### src/rtl/fifo_word_packer.sv
// Purpose: pops bytes from a registered-output byte FIFO and packs them little-endian into 32-bit words.
// Latency: 5 cycles from the first accepted pop to out_valid for a full word. A partial word is emitted on flush, or after FLUSH_TIMEOUT idle cycles.
// Backpressure: out_valid/out_ready handshake. While a word waits for out_ready, no pops are issued and the word is held stable.
// Ports:
//   clk, rst          - clock and asynchronous active-high reset
//   fifo_empty        - upstream FIFO empty flag
//   fifo_wr_en        - upstream FIFO write strobe; a write in the same cycle blocks the pop
//   fifo_rd_data      - FIFO read data, valid the cycle after an accepted pop
//   fifo_rd_en        - pop request
//   flush             - request to emit the partial word currently held
//   out_valid, out_ready, out_data, out_bytes - packed word output and its byte count (1..4)
module fifo_word_packer #(
    parameter int FLUSH_TIMEOUT = 8
) (
    input  logic        clk,
    input  logic        rst,
    input  logic        fifo_empty,
    input  logic        fifo_wr_en,
    input  logic [7:0]  fifo_rd_data,
    output logic        fifo_rd_en,
    input  logic        flush,
    output logic        out_valid,
    input  logic        out_ready,
    output logic [31:0] out_data,
    output logic [2:0]  out_bytes
);

    typedef enum logic {FILL, EMIT} state_t;

    localparam logic [7:0] TIMEOUT = 8'(FLUSH_TIMEOUT);

    state_t      state;
    logic [2:0]  held;        // bytes already written into out_data
    logic        inflight;    // a popped byte arrives on fifo_rd_data this cycle
    logic [7:0]  timer;
    logic        flush_pend;

    logic in_fill;
    logic has_bytes;
    logic flush_now;
    logic timer_hit;
    logic emit_go;
    logic pop_ok;

    always_comb begin
        in_fill   = (state == FILL);
        has_bytes = (held != 3'd0);
        // A flush only matters if there is (or is about to be) something to emit.
        flush_now = in_fill & flush & (has_bytes | inflight);
        timer_hit = (timer >= TIMEOUT);
        emit_go   = in_fill & has_bytes & ~inflight & (timer_hit | flush_pend | flush_now);
        // Stop popping once an emit is decided, so no byte can land while in EMIT.
        fifo_rd_en = ~rst & in_fill & ~fifo_empty
                   & ((held + {2'b00, inflight}) < 3'd4)
                   & ~flush_pend & ~flush_now & ~emit_go;
        pop_ok    = fifo_rd_en & ~fifo_wr_en;
    end

    always_ff @(posedge clk or posedge rst) begin
        if (rst) begin
            state      <= FILL;
            held       <= 3'd0;
            inflight   <= 1'b0;
            timer      <= 8'd0;
            flush_pend <= 1'b0;
            out_valid  <= 1'b0;
            out_data   <= 32'd0;
            out_bytes  <= 3'd0;
        end else begin
            case (state)
                FILL: begin
                    inflight <= pop_ok;
                    if (inflight) begin
                        case (held[1:0])
                            2'd0:    out_data[7:0]   <= fifo_rd_data;
                            2'd1:    out_data[15:8]  <= fifo_rd_data;
                            2'd2:    out_data[23:16] <= fifo_rd_data;
                            default: out_data[31:24] <= fifo_rd_data;
                        endcase
                        held  <= held + 3'd1;
                        timer <= 8'd0;
                        if (held == 3'd3) begin
                            // Fourth byte completes the word: go straight to EMIT.
                            state      <= EMIT;
                            out_valid  <= 1'b1;
                            out_bytes  <= 3'd4;
                            flush_pend <= 1'b0;
                        end else if (flush) begin
                            // Honour the flush once this byte has landed.
                            flush_pend <= 1'b1;
                        end
                    end else if (emit_go) begin
                        state      <= EMIT;
                        out_valid  <= 1'b1;
                        out_bytes  <= held;
                        timer      <= 8'd0;
                        flush_pend <= 1'b0;
                    end else if (has_bytes && !pop_ok && !timer_hit) begin
                        timer <= timer + 8'd1;
                    end
                end
                default: begin
                    inflight <= 1'b0;
                    if (out_ready) begin
                        state     <= FILL;
                        held      <= 3'd0;
                        timer     <= 8'd0;
                        out_valid <= 1'b0;
                        out_data  <= 32'd0;
                        out_bytes <= 3'd0;
                    end
                end
            endcase
        end
    end

endmodule

### config.mk
export PLATFORM = asap7
export DESIGN_NAME = fifo_word_packer
export DESIGN_NICKNAME = d
export VERILOG_FILES = /design/src/rtl/fifo_word_packer.sv
export SDC_FILE = /design/constraint.sdc
export NUM_CORES = 1
export LEC_CHECK = 0
export BUFFER_PORTS_ARGS = -buffer_cell BUFx2_ASAP7_75t_R
export CAP_MARGIN = 20
export CORE_MARGIN = 1.5
export CORE_UTILIZATION = 45
export CORNER = TC
export DETAILED_ROUTE_END_ITERATION = 10
export GPL_TIMING_DRIVEN = 0
export HOLD_SLACK_MARGIN = 8.0
export PLACE_DENSITY_LB_ADDON = 0.05
export SKIP_CTS_REPAIR_TIMING = 1
export SYNTH_ARGS = -nofsm -noshare
export SYNTH_HDL_FRONTEND = slang
export SYNTH_SLANG_ARGS = --single-unit
### constraint.sdc
# times in ps, capacitances in fF
create_clock -name clk -period 275 [get_ports clk]
set_input_delay 55 -clock clk [delete_from_list [all_inputs] [get_ports clk]]
set_output_delay 55 -clock clk [all_outputs]
set_load 3 [all_outputs]
==> results of run 1 <==
Yosys cell counts, types with 2 or more instances:
| library cell | n | share of area |
|---|---|---|
| OR2x2 | 8 | 0.019 |
| OR4x2 | 2 | 0.0062 |
| BUFx6f | 3 | 0.012 |
| NOR2x1 | 21 | 0.049 |
| NAND2x1 | 11 | 0.026 |
| AO21x1 | 34 | 0.080 |
| AND2x2 | 23 | 0.054 |
| OA211x2 | 3 | 0.0094 |
| INVx1 | 52 | 0.061 |
| DFFASRHQNx1 | 50 | 0.51 |
| OR3x1 | 3 | 0.0070 |
| AND4x1 | 4 | 0.011 |
| OA21x2 | 10 | 0.027 |
| OAI21x1 | 4 | 0.012 |
| BUFx2 | 9 | 0.018 |
| AO32x1 | 10 | 0.031 |
| AOI21x1 | 3 | 0.0094 |
| AND3x1 | 16 | 0.037 |
power groups by stage:
stage          clock, mW  combinational, mW  sequential [mW]
3_5_place_dp           0              0.430            0.294
4_1_cts            0.116              0.432            0.287
3_3_place_gp           0              0.427            0.293
5_1_grt            0.123              0.469            0.290
6_report           0.114              0.442            0.286
2_1_floorplan          0              0.338            0.289
final cells by class:
class	instances	area, um^2	area share
inverters	52	2.289	0.04868
well taps	66	1.925	0.04093
repair buffers	59	4.680	0.09953
multi-input cells	158	15.12	0.3216
plain buffers	11	1.094	0.02326
flip-flops and latches	50	18.95	0.4031
tie cells	50	2.187	0.04651
clock buffers	7	0.7727	0.01643
metal layers:
metal  vias up  track usage  wire, um
M1        1057            -         -
M2        1494       0.1574       331
M3         134       0.1106       321
M4          31      0.01935        63
M5           0      0.02076        31
M6           0            0         0
M7           -            0         0
logic make-up after synthesis:
logic type | after synthesis | share of synthesized area
other cells | 1 | 0.001170
buf+inv | 64 | 0.09006
flops | 50 | 0.5068
simple gates | 90 | 0.2148
compound gates | 67 | 0.1825
xor+xnor | 1 | 0.004678
layout by cell type, fill, tap and decap left out, types with 2 or more instances in the layout:
cell type / Yosys / layout
INVx1: 52 / 51
OA211x2: 3 / 3
TIEHIx1: 1 / 50
OR2x2: 8 / 8
OAI21x1: 4 / 4
AOI21x1: 3 / 3
DFFASRHQNx1: 50 / 50
AND3x1: 16 / 16
OR3x1: 3 / 3
BUFx10: 0 / 2
BUFx3: 0 / 9
BUFx6f: 3 / 4
AO32x1: 10 / 9
NOR2x1: 21 / 20
OR4x2: 2 / 2
BUFx2: 9 / 61
AND4x1: 4 / 3
OA21x2: 10 / 10
NAND2x1: 11 / 11
AO21x1: 34 / 34
AND2x2: 23 / 23
metrics by stage:
stage	hold slack (ps)	setup TNS (ps)	instance area, um^2	power (mW)
CTS	12.86	-208.2	46.22	0.8350
detailed placement	57.28	-71.11	45.45	0.7238
global placement	56.86	-68.22	45.11	0.7207
finish	12.92	-141.8	47.02	0.8417
floorplan	54.96	0	39.54	0.6270
global route	10.12	-188.6	47.02	0.8812
worst max-delay path, cell delays in order (launching register included):
cell,delay (ps)
DFFASRHQNx1,68
BUFx6f,25
OR3x2,39
XNOR2x1,24
OR3x1,33
AOI21x1,17
BUFx3,23
sequential cells by signal (all words and copies together), names as in the netlist:
register,count
flush_pend,1
held,3
inflight,1
out_bytes,3
out_data,32
out_valid,1
state,1
timer,8
path summary, 6_finish.rpt:
path,slack [ps],to
max reg2reg,-14,timer[7]
min reg2reg,53,out_valid
min,13,inflight
max in group asynchronous,179,held[2]
max,-66,fifo_rd_en
min in group asynchronous,14,timer[1]
==> flow_metrics.env, run 1 <==
export IMPL_power_density_mw_per_mm2=17900
export IMPL_post_drt_wl_per_cell_um=1.651
export IMPL_skew_ps=7.332
export IMPL_pre_cts_ws_ps=-12.99
export IMPL_power_share_clock=0.135
export IMPL_fin_nets=401
export IMPL_fp_dieW_um=12.12
export IMPL_rr_startpoint="held[1]"
export IMPL_path_max_fanout=8
export IMPL_fin_cells=453
export IMPL_dpl_hpwl_um=574
export IMPL_vias_per_cell=5.996
export IMPL_cp_start_kind="flip-flop"
export IMPL_violations="negative setup slack"
export IMPL_cts_buffer_depth=2
export IMPL_fin_crit_ps=341.4
export IMPL_net_switching_power_mw=0.3424
export IMPL_fmax_mhz=2929
export IMPL_maxSlewViolCount=0
export IMPL_fin_crit_sh=1.241
export IMPL_drv_cap=0
export IMPL_dpl_cell_count=439
export IMPL_clock_latency_ps=57
export IMPL_async_flop_share=1.000
export IMPL_rr_worst_depth=6
export IMPL_nFillCells=476
export IMPL_min_delay_start="fifo_wr_en"
export IMPL_area_delta_synth_final_pct=25.73
export IMPL_cp_arrival_ps=286
export IMPL_worstHoldPathType="input port to flip-flop"
export IMPL_ir_drop_uv=4514
export IMPL_crit_start="held[1]"
export IMPL_clkTransAtPathRegs_ps=43
export IMPL_setup_slack_ps=-66.36
export IMPL_p_sw_frac=0.4067
export IMPL_antenna_cells=0
export IMPL_ys_seq_elements=50
export IMPL_dr_total_vias=2716
export IMPL_avgSynthCellArea_um2=0.1370
export IMPL_fp_dieH_um=12.12
export IMPL_hold_viol=0
export IMPL_p_comb_frac=0.526
export IMPL_grt_pass1_vias=2498
export IMPL_outcome="finished, violations left"
export IMPL_seqPwrFrac=0.339
export IMPL_die_area_um2=146.8
export IMPL_grt_max_degree=29
export IMPL_critPathCaptureType="output pin"
export IMPL_cts_root_buf="BUFx2"
export IMPL_ys_flop_type="DFFASRHQNx1"
export IMPL_p_leak_nw=35.41
export IMPL_drive_gt1_frac=0.3333
export IMPL_yosysWarnings=1
export IMPL_tightest_slew_ps=103.8
export IMPL_cp_required_ps=220
export IMPL_syn_inst=273
export IMPL_path_class="flip-flop to output pin"
export IMPL_core_um2=80.83
export IMPL_globalplace_congestion=0.5284
export IMPL_start_util=0.4627
export IMPL_setup_viol=7
export IMPL_drt_pass1_iterations=4
export IMPL_num_rows=33
export IMPL_rsz0062_at_grt="yes"
export IMPL_cts_buffers_inserted=5
export IMPL_wl_um=748
export IMPL_htreeDepth=2
export IMPL_slew_limit_headroom=0.6757
export IMPL_postLayoutCoreUtil=0.5817
export IMPL_p_int_mw=0.4993
export IMPL_ant_nets=0
export IMPL_cts_sinks=50
export IMPL_overflow=0
export IMPL_synth_cell_types=25
export IMPL_pin_count=51
export IMPL_grt_pass1_wl_um=1230
export IMPL_drc=0
export IMPL_initialDrtViolationCount=83
export IMPL_portBuffers=50
export IMPL_grtUsageTotal=0.06259
export IMPL_cts_tree="done"
export IMPL_min_path_cells=3
export IMPL_seq_area_frac_synth=0.5068
export IMPL_netlist_area_um2=37.40
No activity file was read; power rests on OpenSTA's default activity.
==> inputs of run 2 (changes only) <==
--- a/config.mk
+++ b/config.mk
@@ -14,6 +14,7 @@
 export GPL_TIMING_DRIVEN = 0
 export HOLD_SLACK_MARGIN = 8.0
 export PLACE_DENSITY_LB_ADDON = 0.05
+export RECOVER_POWER = 25
 export SKIP_CTS_REPAIR_TIMING = 1
 export SYNTH_ARGS = -nofsm -noshare
 export SYNTH_HDL_FRONTEND = slang
==> run 2 against run 1 <==
Compared with the run above: fmax rose by 0.14%; critical endpoint unchanged; first-iteration DRC count did not move; final cell count did not move; the run still ends with negative setup slack unresolved; largest cell class unchanged; clock skew rose by 0.17 ps; via count barely moved; count of clock-buffer cells in the layout did not move; die area did not move; highest routed layer unchanged; clock power barely moved; register-to-register slack barely moved; global-route usage did not move; utilization fell by 0.32 points.
==> flow_metrics.env, run 2 (synthesized netlist as in run 1, its figures left out) <==
export IMPL_outcome="finished, violations left"
export IMPL_violations="negative setup slack"
export IMPL_fin_crit_ps=340.9
export IMPL_cts_buffer_depth=2
export IMPL_drc=0
export IMPL_setup_tns_ps=-142.0
export IMPL_mostFrequentLayoutCells="BUFx2, INVx1, DFFASRHQNx1, TIEHIx1, AO21x1"
export IMPL_clock_latency_ps=58
export IMPL_p_int_mw=0.4983
export IMPL_overflow=0
export IMPL_power_density_mw_per_mm2=17970
export IMPL_path_class="flip-flop to output pin"
export IMPL_htreeDepth=2
export IMPL_path_max_fanout=6
export IMPL_skew_ps=7.501
export IMPL_cp_arrival_ps=286
export IMPL_hold_viol=0
export IMPL_drive_gt1_frac=0.3307
export IMPL_drt_pass1_iterations=2
export IMPL_dr_total_vias=2718
export IMPL_setup_slack_ps=-65.87
export IMPL_antenna_cells=0
export IMPL_final_common_cell="BUFx2"
export IMPL_cp_required_ps=220
export IMPL_rsz0062_at_grt="yes"
export IMPL_portBuffers=50
export IMPL_crit_chain="BUFx6f, OR3x2, XNOR2x1, OR3x1, AOI21x1, BUFx3"
export IMPL_ant_nets=0
export IMPL_grtUsageTotal=0.06259
export IMPL_top_register="out_data"
export IMPL_cp_slowest_stage_delay_ps=68
export IMPL_finalPower_mw=0.8404
export IMPL_maxSlewViolCount=0
export IMPL_hold_ws_ps=12.71
export IMPL_critPathCaptureType="output pin"
export IMPL_initialDrtViolationCount=83
export IMPL_fp_dieW_um=12.12
export IMPL_pin_count=51
export IMPL_start_util=0.4627
export IMPL_grt_pass1_wl_um=1230
export IMPL_largest_register_ffs=32
export IMPL_cts_tree="done"
export IMPL_fin_crit_sh=1.240
export IMPL_die_area_um2=146.8
export IMPL_power_share_clock=0.135
export IMPL_tightest_slew_ps=186.8
export IMPL_p_leak_nw=34.94
export IMPL_cts_buffers_inserted=5
export IMPL_ir_drop_uv=4516
export IMPL_seqPwrFrac=0.340
export IMPL_p_comb_frac=0.525
export IMPL_cts_sinks=50
export IMPL_grt_pass1_vias=2498
export IMPL_crit_slowest_cell="DFFASRHQNx1"
export IMPL_wl_um=746
export IMPL_globalplace_congestion=0.5284
export IMPL_area_delta_synth_final_pct=25.03
export IMPL_clkTransAtPathRegs_ps=44
export IMPL_net_switching_power_mw=0.3421
export IMPL_fin_nets=401
export IMPL_grt_max_degree=29
export IMPL_fmax_mhz=2934
export IMPL_drv_cap=0
export IMPL_vias_per_cell=6.000
export IMPL_core_um2=80.83
export IMPL_p_sw_frac=0.4071
export IMPL_worstHoldPathType="input port to flip-flop"
export IMPL_dpl_hpwl_um=574
export IMPL_cts_root_buf="BUFx2"
export IMPL_slew_limit_headroom=0.4161
export IMPL_post_drt_wl_per_cell_um=1.647
export IMPL_top_regs="out_data: 32 flops, timer: 8 flops"
export IMPL_fp_dieH_um=12.12
export IMPL_num_rows=33
export IMPL_cp_start_kind="flip-flop"
export IMPL_setup_viol=7
==> run 2: cell count changes in the layout (fill, tap and decap cells not counted) <==
| cell | previous run | this run |
|---|---|---|
| INVx2 | 1 | 0 |
| INVx1 | 51 | 52 |
| BUFx2 | 61 | 62 |
| BUFx16f | 1 | 0 |
==> run 2: critical path, delay by kind of cell, from the launching register on <==
kind                      cells  cell delay (ps)
AOI/OAI and AO/OA             1               16
xor gates and xnor gates      1               24
buffers and inverters         2               47
DFF                           1               68
and+or+nand+nor               2               71
==> run 2: per-layer routing <==
metal / up-vias / track usage / routed length (um)
M2: 1469 / 0.1574 / 325
M1: 1057 / - / -
M4: 30 / 0.01935 / 69
M7: - / 0 / 0
M5: 0 / 0.02076 / 31
M3: 162 / 0.1106 / 318
M6: 0 / 0 / 0
==> run 2: layout make-up <==
type | count | area (um^2)
clock buffers | 7 | 0.7727
fillers | 480 | 34.07
repair buffers | 59 | 4.432
inverters | 52 | 2.274
flip-flops and latches | 50 | 18.95
tie cells | 50 | 2.187
multi-input cells | 158 | 15.12
well taps | 66 | 1.925
plain buffers | 11 | 1.094
==> run 2: path summary, 6_finish.rpt <==
kind,slack (ps),from,cells past startpoint,end
setup reg to reg,-14,inflight,6,timer[7]
hold / removal,13,fifo_wr_en,3,inflight
hold reg to reg,53,out_valid,1,out_valid
min in group asynchronous,39,rst,2,timer[1]
max in group asynchronous,100,rst,3,out_data[13]
setup / recovery,-66,inflight,6,fifo_rd_en
==> run 2: stage by stage <==
stage / std cells / cell area [um^2] / utilization / worst slack (ps)
CTS: 446 / 46.22 / 0.5718 / -79.50
detailed placement: 439 / 45.45 / 0.5622 / -12.99
finish: 453 / 46.76 / 0.5785 / -65.87
global placement: 438 / 45.11 / 0.5581 / -12.48
global route: 453 / 46.76 / 0.5785 / -77.84
floorplan: 322 / 39.54 / - / 3.009
==> run 2: power by group through the flow <==
stage	clock network [mW]	registers, mW	logic, mW
after floorplan	0	0.289	0.338
after global placement	0	0.293	0.427
after detailed placement	0	0.294	0.430
after CTS	0.116	0.287	0.432
after global routing	0.123	0.290	0.467
final	0.114	0.286	0.441
==> inputs of run 3 (changes only) <==
--- a/config.mk
+++ b/config.mk
@@ -8,11 +8,12 @@
 export BUFFER_PORTS_ARGS = -buffer_cell BUFx2_ASAP7_75t_R
 export CAP_MARGIN = 20
 export CORE_MARGIN = 1.5
-export CORE_UTILIZATION = 45
+export CORE_UTILIZATION = 50
 export CORNER = TC
 export DETAILED_ROUTE_END_ITERATION = 10
 export GPL_TIMING_DRIVEN = 0
 export HOLD_SLACK_MARGIN = 8.0
+export MAX_ROUTING_LAYER = M5
 export PLACE_DENSITY_LB_ADDON = 0.05
 export RECOVER_POWER = 25
 export SKIP_CTS_REPAIR_TIMING = 1
==> run 3 against run 2 <==
Compared with the run above: the run still ends with negative setup slack unresolved; flip-flop and latch count stayed put; design area down 0.72%; power barely moved; sequential share of layout area is 0.29 points higher; final cell count is 1.1% lower; combinational power about the same.
==> flow_metrics.env, run 3 (synthesized netlist as in run 1, its figures left out) <==
export IMPL_worstHoldPathType="input port to flip-flop"
export IMPL_nFillCells=431
export IMPL_min_path_cells=3
export IMPL_ir_drop_uv=3682
export IMPL_cp_start_kind="flip-flop"
export IMPL_clkTransAtPathRegs_ps=43
export IMPL_antenna_cells=0
export IMPL_hold_viol=0
export IMPL_vias_per_cell=5.982
export IMPL_num_rows=31
export IMPL_violations="negative setup slack"
export IMPL_dr_total_vias=2680
export IMPL_fp_dieW_um=11.65
export IMPL_setup_viol=6
export IMPL_crit_slowest_cell="DFFASRHQNx1"
export IMPL_wl_um=741
export IMPL_rr_worst_depth=6
export IMPL_critPathCaptureType="output pin"
export IMPL_portBuffers=50
export IMPL_cts_sinks=50
export IMPL_regArea_um2=18.95
export IMPL_ant_nets=0
export IMPL_grt_max_degree=29
export IMPL_drt_pass1_iterations=2
export IMPL_pin_count=51
export IMPL_cts_buffer_depth=2
export IMPL_cts_tree="done"
export IMPL_skew_ps=6.397
export IMPL_fin_crit_sh=1.251
export IMPL_fin_cells=448
export IMPL_cp_arrival_ps=289
export IMPL_overflow=0
export IMPL_fmax_mhz=2907
export IMPL_post_drt_wl_per_cell_um=1.654
export IMPL_rrSetupSlack_ps=-14
export IMPL_hold_ws_ps=13.87
export IMPL_cp_required_ps=220
export IMPL_top_regs="out_data: 32 flops, timer: 8 flops"
export IMPL_drv_cap=0
export IMPL_top_register="out_data"
export IMPL_dpl_hpwl_um=572.1
export IMPL_start_util=0.5204
export IMPL_grtUsageTotal=0.08826
export IMPL_area_delta_synth_final_pct=24.13
export IMPL_path_max_fanout=7
export IMPL_cp_top_family="simple AND/OR/NAND/NOR gates"
export IMPL_rr_startpoint="inflight"
export IMPL_multi_input_area_um2=15.10
export IMPL_htreeDepth=2
export IMPL_min_delay_start="fifo_wr_en"
export IMPL_setup_slack_ps=-68.98
export IMPL_globalplace_congestion=0.5853
export IMPL_die_area_um2=135.7
export IMPL_drc=0
export IMPL_placed_area_um2=45.33
export IMPL_postLayoutCoreUtil=0.6460
export IMPL_grt_pass1_wl_um=1213
export IMPL_path_class="flip-flop to output pin"
export IMPL_fin_crit_ps=344.0
export IMPL_power_density_mw_per_mm2=18100
export IMPL_mostFrequentLayoutCells="BUFx2, INVx1, DFFASRHQNx1, TIEHIx1, AO21x1"
export IMPL_timing_rr_end="timer[5]"
export IMPL_drive_gt1_frac=0.3264
export IMPL_cts_buffers_inserted=5
export IMPL_crit_chain="BUFx6f, OR3x2, XNOR2x1, OR3x1, AOI21x1, BUFx3"
export IMPL_clock_latency_ps=58
export IMPL_worst_path_buf_inv=2
export IMPL_fin_nets=399
export IMPL_crit_start="inflight"
export IMPL_cp_slowest_stage_delay_ps=69
export IMPL_core_um2=71.86
export IMPL_initialDrtViolationCount=93
export IMPL_largest_register_ffs=32
export IMPL_dpl_cell_count=435
export IMPL_tightest_slew_ps=189.4
export IMPL_cts_root_buf="BUFx2"
export IMPL_p_leak_nw=34.31
export IMPL_min_to="inflight"
export IMPL_slew_limit_headroom=0.4080
export IMPL_grt_pass1_vias=2530
export IMPL_fp_dieH_um=11.65
export IMPL_outcome="finished, violations left"
export IMPL_finalPower_mw=0.8403
export IMPL_rsz0062_at_grt="yes"
export IMPL_final_cell_area_um2=46.42
export IMPL_final_common_cell="BUFx2"
export IMPL_maxSlewViolCount=0
-- run 3: cell types whose count changed in the layout (fill, tap and decap cells not counted) --
| cell | change |
|---|---|
| BUFx2 | +1 |
| BUFx10 | -2 |
| BUFx3 | -2 |
| BUFx6f | -1 |
| AO32x1 | +1 |
| BUFx8 | +2 |
| AO32x2 | -1 |
| INVx5 | +1 |
-- run 3: worst reg2reg max path: stages, from the launching register on --
cell and delay [ps]:
DFFASRHQNx1 69, BUFx6f 25, OR3x2 41, XNOR2x1 25
OR4x2 58, AOI21x1 28, OA21x2 30
-- run 3: worst max-delay path by stage --
stage,to,slack [ps],cells past startpoint
6_report,fifo_rd_en,-69,6
5_1_grt,fifo_rd_en,-79,6
4_1_cts,fifo_rd_en,-81,6
3_5_place_dp,timer[5],-14,6
3_3_place_gp,timer[5],-11,6
2_1_floorplan,timer[0],3,6
-- run 3: per-layer routing --
metal	GRT usage	vias up	wire (um)
M7	-	-	0
M6	-	0	0
M5	0.01850	0	29
M4	0.02321	31	61
M3	0.1261	120	329
M2	0.1646	1474	321
M1	-	1055	-
-- run 3: final cells by class --
| cell class | instances | area share |
|---|---|---|
| Clock inverter | 1 | 0.002198 |
| Timing Repair Buffer | 57 | 0.09171 |
| Buffer | 11 | 0.02198 |
| Multi-Input combinational cell | 158 | 0.3254 |
| Tie cell | 50 | 0.04711 |
| Clock buffer | 7 | 0.01539 |
| Sequential cell | 50 | 0.4083 |
| Tap cell | 62 | 0.03894 |
| Inverter | 52 | 0.04899 |
-- run 3: where the power goes --
group,total [mW],switching (mW),internal [mW]
Combinational,0.439,0.243,0.196
Clock,0.115,0.0700,0.0454
Sequential,0.286,0.0350,0.251
-- run 3: stage by stage --
step                      TNS, ps  setup WS [ps]
after global routing       -174.1         -79.24
final                      -137.7         -68.98
after detailed placement   -77.73         -13.77
after floorplan                 0          3.009
after CTS                  -199.9         -80.71
after global placement     -62.04         -11.35
